==> src/rtl/prog_loader.sv <==
`default_nettype none
// ============================================================================
//  Module      : prog_loader
//  Description : Writable program memory with a byte-stream load port.
//                The CPU side reads like a ROM: combinational read by
//                address. The load side takes DEPTH program bytes plus one
//                checksum byte over valid/ready. The CPU stays held in reset
//                until a load passes its checksum.
//  Revision    : 1.0 - initial release
// ============================================================================
module prog_loader #(
    parameter int ADDR_WIDTH    = 4,
    parameter int DATA_WIDTH    = 8,
    parameter int DEPTH         = 16,
    parameter bit HOLD_AT_RESET = 1'b1
) (
    input  logic                  clock,
    input  logic                  reset,
    input  logic                  load_start,
    input  logic                  in_valid,
    input  logic [DATA_WIDTH-1:0] in_data,
    output logic                  in_ready,
    input  logic [ADDR_WIDTH-1:0] address,
    output logic [DATA_WIDTH-1:0] data,
    output logic                  cpu_hold,
    output logic                  load_done,
    output logic                  load_error,
    output logic [ADDR_WIDTH:0]   byte_count
);

    typedef enum logic [2:0] {
        S_IDLE  = 3'd0,
        S_LOAD  = 3'd1,
        S_CHECK = 3'd2,
        S_RUN   = 3'd3,
        S_ERROR = 3'd4
    } state_t;

    localparam logic [ADDR_WIDTH:0] C_LAST = (ADDR_WIDTH+1)'(DEPTH - 1);
    localparam logic [ADDR_WIDTH:0] C_ONE  = (ADDR_WIDTH+1)'(1);

    state_t                  state_q, state_d;
    logic [ADDR_WIDTH:0]     count_q, count_d;
    logic [DATA_WIDTH-1:0]   sum_q, sum_d;
    logic                    done_q, done_d;
    logic                    err_q, err_d;
    logic                    hold_q, hold_d;
    logic                    w_accept;
    logic                    w_wr_en;
    logic [DATA_WIDTH-1:0]   mem_q [DEPTH];

    // A restart request masks ready so a coincident byte is never taken.
    assign in_ready = ((state_q == S_LOAD) || (state_q == S_CHECK)) && !load_start;
    assign w_accept = in_valid && in_ready;

    // CPU read port: purely combinational, old value visible during a write.
    assign data       = mem_q[address];
    assign cpu_hold   = hold_q;
    assign load_done  = done_q;
    assign load_error = err_q;
    assign byte_count = count_q;

    // Next-state and registered-output logic for the load sequencer.
    always_comb begin
        state_d = state_q;
        count_d = count_q;
        sum_d   = sum_q;
        done_d  = done_q;
        err_d   = err_q;
        hold_d  = hold_q;
        w_wr_en = 1'b0;
        if (load_start) begin
            state_d = S_LOAD;
            count_d = '0;
            sum_d   = '0;
            done_d  = 1'b0;
            err_d   = 1'b0;
            hold_d  = 1'b1;
        end else begin
            unique case (state_q)
                S_LOAD: begin
                    if (w_accept) begin
                        w_wr_en = 1'b1;
                        sum_d   = sum_q + in_data;
                        count_d = count_q + C_ONE;
                        if (count_q == C_LAST) begin
                            state_d = S_CHECK;
                        end
                    end
                end
                S_CHECK: begin
                    // Checksum byte only compares; count stays at DEPTH.
                    if (w_accept) begin
                        if (in_data == sum_q) begin
                            state_d = S_RUN;
                            done_d  = 1'b1;
                            hold_d  = 1'b0;
                        end else begin
                            state_d = S_ERROR;
                            err_d   = 1'b1;
                            hold_d  = 1'b1;
                        end
                    end
                end
                default: begin
                    // IDLE, RUN and ERROR wait for load_start or reset.
                end
            endcase
        end
    end

    // Sequencer state and status registers.
    always_ff @(posedge clock or negedge reset) begin
        if (!reset) begin
            state_q <= S_IDLE;
            count_q <= '0;
            sum_q   <= '0;
            done_q  <= 1'b0;
            err_q   <= 1'b0;
            hold_q  <= HOLD_AT_RESET;
        end else begin
            state_q <= state_d;
            count_q <= count_d;
            sum_q   <= sum_d;
            done_q  <= done_d;
            err_q   <= err_d;
            hold_q  <= hold_d;
        end
    end

    // Program memory: cleared by reset, filled in ascending address order.
    always_ff @(posedge clock or negedge reset) begin
        if (!reset) begin
            for (int i = 0; i < DEPTH; i++) begin
                mem_q[i] <= '0;
            end
        end else if (w_wr_en) begin
            mem_q[count_q[ADDR_WIDTH-1:0]] <= in_data;
        end
    end

endmodule
`default_nettype wire

==> config.mk <==
export PLATFORM = ihp-sg13g2
export DESIGN_NAME = prog_loader
export DESIGN_NICKNAME = d
export VERILOG_FILES = /design/src/rtl/prog_loader.sv
export SDC_FILE = /design/constraint.sdc
export NUM_CORES = 1
export LEC_CHECK = 0
export BUFFER_PORTS_ARGS = -buffer_cell sg13g2_buf_2
export CAP_MARGIN = 20
export CORE_ASPECT_RATIO = 0.5
export CORE_MARGIN = 22
export CORE_UTILIZATION = 60
export DETAILED_ROUTE_END_ITERATION = 12
export PLACE_DENSITY = 0.81
export SLEW_MARGIN = 0
export SYNTH_ARGS = -nofsm -noshare
export SYNTH_HDL_FRONTEND = slang
export SYNTH_SLANG_ARGS = --single-unit
==> constraint.sdc <==
create_clock -name clock -period 1.4 [get_ports clock]
set_input_delay 0.07 -clock clock [delete_from_list [all_inputs] [get_ports clock]]
set_output_delay 0.07 -clock clock [all_outputs]
set_load 0.02 [all_outputs]
==> summary.md, run 1 <==
| Metric | Value |
|---|---|
| Result of the run | `finished with violations` |
| Failing checks | `max-fanout violations` |
| Data required time at the worst endpoint | `1.65 ns` |
| Setup repair after global routing missed its margin | `false` |
| Wire length of the first global-routing pass | `37700 um` |
| Number of port buffers | `32` |
| TritonCTS clock tree | `done` |
| Maximum capacitance violations | `0` |
| Worst IR drop on VDD | `roughly 11 mV` |
| Tightest Hold Check Type | `input pin to flop` |
| Number of global-route vias before repair | `about 5100` |
| Vias/cell | `7.08` |
| Total power density per cell area | `790 nW/um^2` |
| Yosys top cell area share | `54.9%` |
| Smallest setup slack after layout | `0.0639 ns` |
| Filler cell count | `775` |
| Synthesis Warnings | `1` |
| Cell row count | `27` |
| Antenna violations before repair | `0` |
| Library cell with the highest instance count after synthesis | `dfrbpq_1` |
| Post-Layout Inst Area | `15300 um^2` |
| Startpoint-to-endpoint class of the critical path | `flop to flop` |
| Post-Syn Area per Cell | `24.7 um^2` |
| Routability congestion estimate from global placement | `approximately 0.5` |
| Avg WL per Cell | `36.6 um` |
| Number of failing hold endpoints at the final stage | `0` |
| Clock slew seen by the registers of the worst setup and hold paths | `0.03 ns` |
| All-Layer GR Usage | `8.82%` |
| Combined area of all synthesized cells | `13100 um^2` |
| Origin of the critical flop-to-flop path | `state_q[0]$_DFFE_PN0P_` |
| DRC violation count after routing | `0` |
| Number of flip-flops and latches in the synthesized netlist | `~150` |
| Max Transition Viols Final | `0` |
| DRC violation total after the first TritonRoute iteration | `273` |
| Maximum number of pins on one net before global-route repair | `17` |
| Vias after detailed routing | `roughly 4800` |
| Cell Area, Placed | `approximately 14000 um^2` |
| Minimum setup slack among reg-to-reg paths | `0.06 ns` |
| Worst Max-Slew Pin Slew | `0.300 ns` |
| Hpwl dp | `approximately 16000 um` |
| Routed wire length | `24700 um` |
| Tap cell count | `0` |
| Pins over their fanout limit | `1` |
| Initial cell density of the core | `between 60% and 70%` |
| CTS Root Buffer Type | `buf_8` |
| Number of H-tree branching levels | `5` |
| Number of instances in the synthesized netlist | `531` |
| Area Growth Syn to Fin | `16.9%` |
| Source-to-sink clock delay at the later pin of the worst-skew pair | `~0.37 ns` |
| Chip Height | `149 um` |
| Syn Nets | `547` |
| Area of the core | `between 20000 and 25000 um^2` |
| Final worst path period need | `1.34 ns` |
| Total negative slack for setup checks | `0 ns` |
| Final-report setup violation count | `0` |
| Hold_sp | `load_start` |
| Diode insertion count for antenna repair | `0` |
| Fin nets | `679` |
| First-pass iteration count of the detailed router | `4` |
| Kind of end point of the critical path | `flop` |
| Clock buffer count from CTS | `49` |
| Residual antenna-violating net count after detailed routing | `0` |
| Share of the cycle needed by the critical path after routing | `95.4%` |
| Die boundary width | `about 250 um` |
| Io pins | `33` |
| Leading area contributor after synthesis | `dfrbpq_1` |
| Most area-consuming cells after synthesis | `dfrbpq_1, mux2_1, mux4_1, buf_1, nand2_1` |
| Static leakage | `515 nW` |
| Relative slew margins | `88.0%` |
| Library cells used by synthesis | `33` |
| Category of the worst setup path launch point | `flop` |
| Maximum fanout encountered on the critical timing path | `7` |
| Ratio of cells with drive above 1 in the final layout | `between 15 and 20%` |
| Clock Sink Count | `147` |
| Share of synthesized area occupied by flip-flops and latches | `54.9%` |
| FMAX | `748 MHz` |
| Minimum hold slack | `0.0326 ns` |
| Die area | `37600 um^2` |
| Worst R2R Path Depth | `7` |
| RR Endpoint | `mem_q[106]$_DFFE_PN0P_` |
| Overall overflow remaining after global route | `0` |
| Setup slack after placement | `0.104 ns` |
| Cell types with the highest counts after synthesis | `dfrbpq_1, mux2_1, mux4_1` |
| Arrival @ worst endpoint | `1.58 ns` |
| Clock Skews | `0.00899 ns` |
| Top flip-flop cell by instance count after synthesis | `dfrbpq_1` |
| Worst hold stages | `3` |
| Power consumption | `12.1 mW` |
| Hold Path Sink | `sum_q[4]$_DFFE_PN0P_` |
| Clock Path Buffers | `3` |
==> per-layer routing <==
| metal | track usage (%) | wire (um) |
|---|---|---|
| Metal2 | 22.2 | 12900 |
| Metal3 | 14.0 | 11000 |
| Metal4 | 0.0359 | 808 |
| Metal5 | 0 | 4 |
==> worst max-delay path by stage <==
stage | from | endpoint | slack [ns] | cells after the start
after detailed placement | state_q[0]$_DFFE_PN0P_ | mem_q[31]$_DFFE_PN0P_ | 0.10 | 7
after global routing | state_q[0]$_DFFE_PN0P_ | mem_q[105]$_DFFE_PN0P_ | 0.007 | 7
after CTS | state_q[0]$_DFFE_PN0P_ | mem_q[26]$_DFFE_PN0P_ | 0.05 | 7
after floorplan | state_q[0]$_DFFE_PN0P_ | mem_q[100]$_DFFE_PN0P_ | 0.19 | 8
final | state_q[0]$_DFFE_PN0P_ | mem_q[106]$_DFFE_PN0P_ | 0.06 | 7
after global placement | state_q[0]$_DFFE_PN0P_ | mem_q[103]$_DFFE_PN0P_ | 0.13 | 7
==> power breakdown <==
group	internal [mW]	switching (mW)
combinational	0.482	0.389
clock	3.41	1.53
sequential	6.16	0.155
total	10.1	2.07
==> critical path, cell delays in order, from the launching register on <==
cell and delay [ns]:
dfrbpq_1 0.20, nor2b_2 0.14, and2_2 0.15, nand2b_2 0.08, nor3_2 0.16, nand2_1 0.20, buf_8 0.15, mux2_1 0.14
==> cell families (layout without fill, tap and decap cells) <==
logic type | after synthesis | count (layout) | share of synthesized area [%]
xor gates and xnor gates | 18 | 18 | 1.99
AOI/OAI and AO/OA | 32 | 32 | 2.43
muxes | 159 | 159 | 28.1
and+or+nand+nor | 113 | 113 | 7.74
DFF | 147 | 147 | 54.9
buffers and inverters | 62 | 205 | 4.92
==> flip-flops by register name (all words and copies together), names as in the netlist <==
| register | flops |
|---|---|
| cpu_hold | 1 |
| state_q | 3 |
| load_error | 1 |
| mem_q | 128 |
| sum_q | 8 |
| load_done | 1 |
| byte_count | 5 |
==> area by class of cell <==
type | instances | area (um^2) | share of cell area [%]
Multi-Input combinational cell | 322 | 5280 | 34.4
Clock buffer | 49 | 1500 | 9.80
Timing Repair Buffer | 134 | 1240 | 8.05
Clock inverter | 13 | 70.8 | 0.461
Inverter | 9 | 49.0 | 0.319
Sequential cell | 147 | 7200 | 46.9
==> layout by cell type (no fill, tap or decap), drive strengths merged <==
cell and instances:
nand2b 6, buf 179, xor2 5, nand3b 1, o21ai 16, dlygate4sd3 4, nand4 9, nor3 5
a22oi 2, a21o 4, a221oi 2, inv 22, nor2b 11, mux2 119, nand2 29, dfrbpq 147
nand3 7, nor2 30, nor4 4, a21oi 8, and2 5, xnor2 13, or2 4, or4 2
mux4 40
==> through the flow <==
step	cells	util, %
floorplan	531	-
global placement	607	64.2
detailed placement	607	64.2
CTS	673	71.9
global route	674	72.0
finish	674	72.0
==> timing repair <==
item	in CTS	in global routing
setup buffers	0	1
resized for setup	0	4
endpoints found under the setup margin	0	23
hold buffers	4	0
endpoints found under the hold margin	11	0
Note: power is estimated with default switching activity, not from simulation.
==> run 2: changes to the inputs <==
--- a/config.mk
+++ b/config.mk
@@ -5,13 +5,13 @@
 export SDC_FILE = /design/constraint.sdc
 export NUM_CORES = 1
 export LEC_CHECK = 0
-export BUFFER_PORTS_ARGS = -buffer_cell sg13g2_buf_2
 export CAP_MARGIN = 20
 export CORE_ASPECT_RATIO = 0.5
 export CORE_MARGIN = 22
 export CORE_UTILIZATION = 60
 export DETAILED_ROUTE_END_ITERATION = 12
-export PLACE_DENSITY = 0.81
+export DONT_BUFFER_PORTS = 1
+export PLACE_DENSITY = 0.79
 export SLEW_MARGIN = 0
 export SYNTH_ARGS = -nofsm -noshare
 export SYNTH_HDL_FRONTEND = slang
==> summary.md, run 2 (synthesized netlist as in run 1, its figures left out) <==
| Metric | Value |
|---|---|
| Result of the run | `finished with violations (unchanged)` |
| Minimum setup slack among reg-to-reg paths | `0.07 ns (was 0.06 ns)` |
| Clock buffer count from CTS | `49 (unchanged)` |
| Number of global-route vias before repair | `4667 (was 5050)` |
| Cell row count | `27 (unchanged)` |
| Pins over their fanout limit | `3 (was 1)` |
| Failing checks | `negative hold slack, max-fanout violations (was max-fanout violations)` |
| Crit path max-delay family | `simple AND/OR/NAND/NOR gates (unchanged)` |
| Worst IR drop on VDD | `9.39 mV (was 11.2 mV)` |
| Io pins | `33 (unchanged)` |
| RR Endpoint | `mem_q[56]$_DFFE_PN0P_ (was mem_q[106]$_DFFE_PN0P_)` |
| Tap cell count | `0 (unchanged)` |
| DRC violation count after routing | `0 (unchanged)` |
| Hpwl dp | `13600 um (was 16300 um)` |
| Die boundary width | `253 um (unchanged)` |
| Number of port buffers | `0 (was 32)` |
| Smallest setup slack after layout | `0.0659 ns (was 0.0639 ns)` |
| Clock Skews | `0.00643 ns (was 0.00899 ns)` |
| Critical Path End | `mem_q[56]$_DFFE_PN0P_ (was mem_q[106]$_DFFE_PN0P_)` |
| Startpoint-to-endpoint class of the critical path | `flop to flop (unchanged)` |
| Worst R2R Path Depth | `7 (unchanged)` |
| Max Transition Viols Final | `0 (unchanged)` |
| Critical path origin | `state_q[0]$_DFFE_PN0P_ (unchanged)` |
| Total power density per cell area | `802 nW/um^2 (was 790 nW/um^2)` |
| Cell Area, Placed | `12800 um^2 (was 13700 um^2)` |
| Clock Sink Count | `147 (unchanged)` |
| Minimum hold slack | `-0.143 ns (was 0.0326 ns)` |
| Initial cell density of the core | `61.6% (unchanged)` |
| Residual antenna-violating net count after detailed routing | `0 (unchanged)` |
| Share of the cycle needed by the critical path after routing | `95.3% (was 95.4%)` |
| Critical path buffer and inverter count | `1 (unchanged)` |
| Avg WL per Cell | `38.3 um (was 36.6 um)` |
| Wire length of the first global-routing pass | `34300 um (was 37700 um)` |
| Tightest Hold Check Type | `input pin to async pin (was input pin to flop)` |
| Routability congestion estimate from global placement | `0.484 (was 0.487)` |
| Overall overflow remaining after global route | `0 (unchanged)` |
| Length of routed Metal4 wiring | `470 um (was 808 um)` |
| Fin nets | `620 (was 679)` |
| Final-report setup violation count | `0 (unchanged)` |
| Flip-flop count of the largest register, all copies and words added | `128 (unchanged)` |
| Die area | `37600 um^2 (unchanged)` |
| CTS Root Buffer Type | `buf_8 (unchanged)` |
| Metal2 layer wirelength in the final routing | `12100 um (was 12900 um)` |
| Total negative slack for setup checks | `0 ns (unchanged)` |
| Total stage count of the critical path | `7 (unchanged)` |
| Area of the core | `21300 um^2 (unchanged)` |
| Clock Path Buffers | `3 (unchanged)` |
| Commonest cells after routing, fill and taps aside | `dfrbpq_1, mux2_1, buf_1 (unchanged)` |
| Clock slew seen by the registers of the worst setup and hold paths | `0.03 ns (about the same)` |
| List of cells traversed by the critical path | `nor2b_2 > and2_2 > nand2b_2 > nor3_2 > nand2_1 > buf_4 > mux2_1 (was nor2b_2 > and2_2 > nand2b_2 > nor3_2 > nand2_1 > buf_8 > mux2_1)` |
| Diode insertion count for antenna repair | `0 (unchanged)` |
| Number of failing hold endpoints at the final stage | `102 (was 0)` |
| Area Growth Syn to Fin | `13.8% (was 16.9%)` |
| Power consumption | `12.0 mW (was 12.1 mW)` |
| CP peak stage delay | `0.20 ns (about the same)` |
| Ratio of cells with drive above 1 in the final layout | `13.5% (was 17.8%)` |
| Maximum fanout encountered on the critical timing path | `8 (was 7)` |
| Setup slack after placement | `-0.0500 ns (was 0.104 ns)` |
| Post-Layout Inst Area | `14900 um^2 (was 15300 um^2)` |
| Most common cell after layout, fill and taps aside | `dfrbpq_1 (unchanged)` |
| Metal3 wire length | `11000 um (about the same)` |
| Antenna violations before repair | `0 (unchanged)` |
| Final worst path period need | `1.33 ns (was 1.34 ns)` |
| First-pass iteration count of the detailed router | `4 (unchanged)` |
| Worst Max-Slew Pin Slew | `0.698 ns (was 0.300 ns)` |
| DRC violation total after the first TritonRoute iteration | `210 (was 273)` |
| Vias/cell | `7.24 (was 7.08)` |
| Routed wire length | `23500 um (was 24700 um)` |
| Most flops, register | `mem_q (unchanged)` |
| TritonCTS clock tree | `done (unchanged)` |
| Relative slew margins | `72.2% (was 88.0%)` |
| Number of H-tree branching levels | `5 (unchanged)` |
| Origin of the critical flop-to-flop path | `state_q[0]$_DFFE_PN0P_ (unchanged)` |
| All-Layer GR Usage | `7.99% (was 8.82%)` |
| Static leakage | `534 nW (was 515 nW)` |
| Arrival @ worst endpoint | `1.58 ns (about the same)` |
| FMAX | `750 MHz (was 748 MHz)` |
| Kind of end point of the critical path | `flop (unchanged)` |
| Vias after detailed routing | `4450 (was 4770)` |
| Category of the worst setup path launch point | `flop (unchanged)` |
| Source-to-sink clock delay at the later pin of the worst-skew pair | `0.37 ns (about the same)` |
| Maximum capacitance violations | `0 (unchanged)` |
| Chip Height | `149 um (unchanged)` |
| Setup repair after global routing missed its margin | `true (was false)` |
| Maximum number of pins on one net before global-route repair | `148 (was 17)` |
| Critical Path Slowest Stage Cell | `dfrbpq_1 (unchanged)` |
| Data required time at the worst endpoint | `1.65 ns (about the same)` |
==> run 2: cell types whose count changed in the layout (fill, tap and decap cells not counted), sizes merged <==
cell | before | now
buf | 179 | 107
dlygate4sd3 | 4 | 17
==> run 2: worst min path at each step <==
stage | startpoint | endpoint | slack, ns
2_1_floorplan | reset | byte_count[0]$_DFFE_PN0P_ | 0.17
3_3_place_gp | load_start | load_done$_DFFE_PN0P_ | 0.14
3_5_place_dp | load_start | load_done$_DFFE_PN0P_ | 0.14
4_1_cts | reset | load_error$_DFFE_PN0P_ | -0.15
5_1_grt | in_valid | state_q[0]$_DFFE_PN0P_ | 0.01
6_report | reset | mem_q[118]$_DFFE_PN0P_ | -0.14
==> run 2: metal layers <==
metal / track usage, % / vias up / share of wire, %
Metal1: - / 2216 / -
Metal5: 0 / - / 0
Metal2: 19.6 / 2165 / 51
Metal3: 13.2 / 69 / 47
Metal4: 0.0478 / 0 / 2.0
==> run 2: power breakdown <==
group / total, mW / internal, mW / switching (mW)
clock: 4.92 / 3.41 / 1.51
sequential: 6.31 / 6.16 / 0.155
combinational: 0.745 / 0.447 / 0.299
==> run 2: repair_timing <==
item                                   in CTS  in global routing
setup buffers                               1                  5
gates resized for setup                     0                  8
pin swaps                                   0                  2
endpoints found under the hold margin     246                 25
hold buffers                               10                  7
setup endpoints to repair                   8                 87
==> run 2: layout make-up <==
class | instances | area (um^2)
multi-input cells | 322 | 5290
clock buffers | 49 | 1500
fillers | 807 | 6370
clock inverters | 13 | 70.8
flip-flops and latches | 147 | 7200
repair buffers | 75 | 822
inverters | 9 | 49.0
==> run 2: through the flow <==
stage / instances / util (%)
after floorplan: 531 / -
after global placement: 509 / 60.2
after detailed placement: 509 / 60.2
after CTS: 582 / 68.5
after global routing: 615 / 70.1
final: 615 / 70.1
==> run 3: changes to the inputs <==
--- a/config.mk
+++ b/config.mk
@@ -6,12 +6,14 @@
 export NUM_CORES = 1
 export LEC_CHECK = 0
 export CAP_MARGIN = 20
+export CELL_PAD_IN_SITES_DETAIL_PLACEMENT = 1
+export CELL_PAD_IN_SITES_GLOBAL_PLACEMENT = 2
 export CORE_ASPECT_RATIO = 0.5
 export CORE_MARGIN = 22
-export CORE_UTILIZATION = 60
+export CORE_UTILIZATION = 47
 export DETAILED_ROUTE_END_ITERATION = 12
 export DONT_BUFFER_PORTS = 1
-export PLACE_DENSITY = 0.79
+export PLACE_DENSITY_LB_ADDON = 0.1
 export SLEW_MARGIN = 0
 export SYNTH_ARGS = -nofsm -noshare
 export SYNTH_HDL_FRONTEND = slang
==> summary.md, run 3 (synthesized netlist as in run 1, its figures left out) <==
| Metric | Value |
|---|---|
| Chip Height | `162 um (was 149 um)` |
| Vias/cell | `7.06 (was 7.24)` |
| Area of the core | `27700 um^2 (was 21300 um^2)` |
| Clock Skews | `0.00624 ns (was 0.00643 ns)` |
| Final-report setup violation count | `0 (unchanged)` |
| Clock Sink Count | `147 (unchanged)` |
| Most numerous cell on the critical path | `nor2b_2` |
| Hpwl dp | `14900 um (was 13600 um)` |
| Maximum fanout encountered on the critical timing path | `8 (unchanged)` |
| Critical Path Slowest Stage Cell | `dfrbpq_1 (unchanged)` |
| Failing checks | `negative hold slack, max-fanout violations (unchanged)` |
| Diode insertion count for antenna repair | `0 (unchanged)` |
| Die area | `45500 um^2 (was 37600 um^2)` |
| Length of routed Metal4 wiring | `34 um (was 470 um)` |
| Die boundary width | `280 um (was 253 um)` |
| Tap cell count | `0 (unchanged)` |
| Io pins | `33 (unchanged)` |
| CTS Root Buffer Type | `buf_8 (unchanged)` |
| Arrival @ worst endpoint | `1.54 ns (was 1.58 ns)` |
| Result of the run | `finished with violations (unchanged)` |
| Initial cell density of the core | `47.4% (was 61.6%)` |
| Metal2 layer wirelength in the final routing | `13400 um (was 12100 um)` |
| Most flops, register | `mem_q (unchanged)` |
| Area Growth Syn to Fin | `14.8% (was 13.8%)` |
| DRC violation total after the first TritonRoute iteration | `129 (was 210)` |
| Number of H-tree branching levels | `5 (unchanged)` |
| Setup repair after global routing missed its margin | `true (unchanged)` |
| Category of the worst setup path launch point | `flop (unchanged)` |
| Number of failing hold endpoints at the final stage | `49 (was 102)` |
| Smallest setup slack after layout | `0.101 ns (was 0.0659 ns)` |
| Final worst path period need | `1.30 ns (was 1.33 ns)` |
| Cell Area, Placed | `12900 um^2 (was 12800 um^2)` |
| Antenna violations before repair | `0 (unchanged)` |
| Maximum capacitance violations | `0 (unchanged)` |
| Critical path buffer and inverter count | `2 (was 1)` |
| Post-Layout Inst Area | `15100 um^2 (was 14900 um^2)` |
| Power consumption | `12.0 mW (about the same)` |
| Relative slew margins | `78.0% (was 72.2%)` |
| List of cells traversed by the critical path | `nor2b_2 > nand2_2 > nor2_2 > nand3_1 > buf_2 > nor2b_2 > buf_4 > mux2_1 (was nor2b_2 > and2_2 > nand2b_2 > nor3_2 > nand2_1 > buf_4 > mux2_1)` |
| Routability congestion estimate from global placement | `0.473 (was 0.484)` |
| FF/Latch Area | `7200 um^2 (unchanged)` |
| Share of the cycle needed by the critical path after routing | `92.8% (was 95.3%)` |
| Clock buffer count from CTS | `49 (unchanged)` |
| Cell row count | `31 (was 27)` |
| Source-to-sink clock delay at the later pin of the worst-skew pair | `0.37 ns (about the same)` |
| Avg WL per Cell | `42.5 um (was 38.3 um)` |
| CP peak stage delay | `0.20 ns (about the same)` |
| Wire length of the first global-routing pass | `37400 um (was 34300 um)` |
| Residual antenna-violating net count after detailed routing | `0 (unchanged)` |
| TritonCTS clock tree | `done (unchanged)` |
| Clock slew seen by the registers of the worst setup and hold paths | `0.03 ns (about the same)` |
| All-Layer GR Usage | `7.35% (was 7.99%)` |
| Ratio of cells with drive above 1 in the final layout | `13.6% (was 13.5%)` |
| Filler cell count | `1546 (was 807)` |
| Metal3 wire length | `13000 um (was 11000 um)` |
| Most common cell after layout, fill and taps aside | `dfrbpq_1 (unchanged)` |
| Routed wire length | `26500 um (was 23500 um)` |
| FMAX | `770 MHz (was 750 MHz)` |
| Worst IR drop on VDD | `16.5 mV (was 9.39 mV)` |
| Overall overflow remaining after global route | `0 (unchanged)` |
| Flip-flop count of the largest register, all copies and words added | `128 (unchanged)` |
| Max Transition Viols Final | `0 (unchanged)` |
| Commonest cells after routing, fill and taps aside | `dfrbpq_1, mux2_1, buf_1 (unchanged)` |
| Total power density per cell area | `798 nW/um^2 (was 802 nW/um^2)` |
| Crit path max-delay family | `simple AND/OR/NAND/NOR gates (unchanged)` |
| Setup slack after placement | `0.0763 ns (was -0.0500 ns)` |
| Data required time at the worst endpoint | `1.64 ns (was 1.65 ns)` |
| Post-layout utilization of the core | `54.5% (was 70.1%)` |
| Pins over their fanout limit | `4 (was 3)` |
| Maximum number of pins on one net before global-route repair | `111 (was 148)` |
| Static leakage | `861 nW (was 534 nW)` |
| Worst Max-Slew Pin Slew | `0.551 ns (was 0.698 ns)` |
| Area occupied by multi-input gates | `5280 um^2 (was 5290 um^2)` |
| Vias after detailed routing | `4407 (was 4450)` |
| Fin nets | `629 (was 620)` |
| Tightest Hold Check Type | `input pin to async pin (unchanged)` |
| Minimum hold slack | `-0.0532 ns (was -0.143 ns)` |
| Number of global-route vias before repair | `4969 (was 4667)` |
| First-pass iteration count of the detailed router | `4 (unchanged)` |
| DRC violation count after routing | `0 (unchanged)` |
| Clock Path Buffers | `3 (unchanged)` |
| Number of port buffers | `0 (unchanged)` |
| Startpoint-to-endpoint class of the critical path | `flop to flop (unchanged)` |
| Kind of end point of the critical path | `flop (unchanged)` |
## run 3: final timing paths
| check | start | end | slack [ns] | cells past startpoint |
|---|---|---|---|---|
| setup / recovery | state_q[0]$_DFFE_PN0P_ | mem_q[94]$_DFFE_PN0P_ | 0.10 | 8 |
| hold / removal | reset | mem_q[4]$_DFFE_PN0P_ | -0.05 | 1 |
| setup reg to reg | state_q[0]$_DFFE_PN0P_ | mem_q[94]$_DFFE_PN0P_ | 0.10 | 8 |
| hold reg to reg | mem_q[125]$_DFFE_PN0P_ | mem_q[125]$_DFFE_PN0P_ | 0.29 | 2 |
| max in group asynchronous | reset | byte_count[3]$_DFFE_PN0P_ | 0.23 | 4 |
| min in group clock | load_start | mem_q[27]$_DFFE_PN0P_ | -0.01 | 3 |
## run 3: what timing repair did
item / 4_1_cts / 5_1_grt
setup buffers: 0 / 6
endpoints found under the setup margin: 0 / 62
endpoints found under the hold margin: 174 / 32
hold buffers: 13 / 5
resized for setup: 0 / 10
## run 3: power breakdown
group	internal (mW)	switching [mW]	total [mW]
combinational	0.463	0.331	0.795
sequential	6.16	0.139	6.30
clock	3.41	1.52	4.94
## run 3: area by class of cell
cell class | instances | share of cell area, %
flip-flops and latches | 147 | 47.8
multi-input cells | 322 | 35.0
clock buffers | 49 | 9.98
repair buffers | 84 | 6.43
clock inverters | 13 | 0.469
inverters | 9 | 0.325
## run 3: per-layer routing
metal	global-route usage [%]	share of wire [%]	up-vias
Metal1	-	-	2243
Metal2	16.2	51	2150
Metal5	0	0	-
Metal4	0	0.13	0
Metal3	13.5	49	14
## run 3: worst reg2reg max path, stage by stage (launching register included)
cell	delay, ns
dfrbpq_1	0.20
nor2b_2	0.14
nand2_2	0.07
nor2_2	0.11
nand3_1	0.12
buf_2	0.13
nor2b_2	0.06
buf_4	0.16
mux2_1	0.18
## run 3: through the flow
stage                     TNS [ns]  instances
after floorplan                  0        531
after global placement           0        511
after detailed placement         0        511
after CTS                        0        586
after global routing       -0.0658        624
final                            0        624
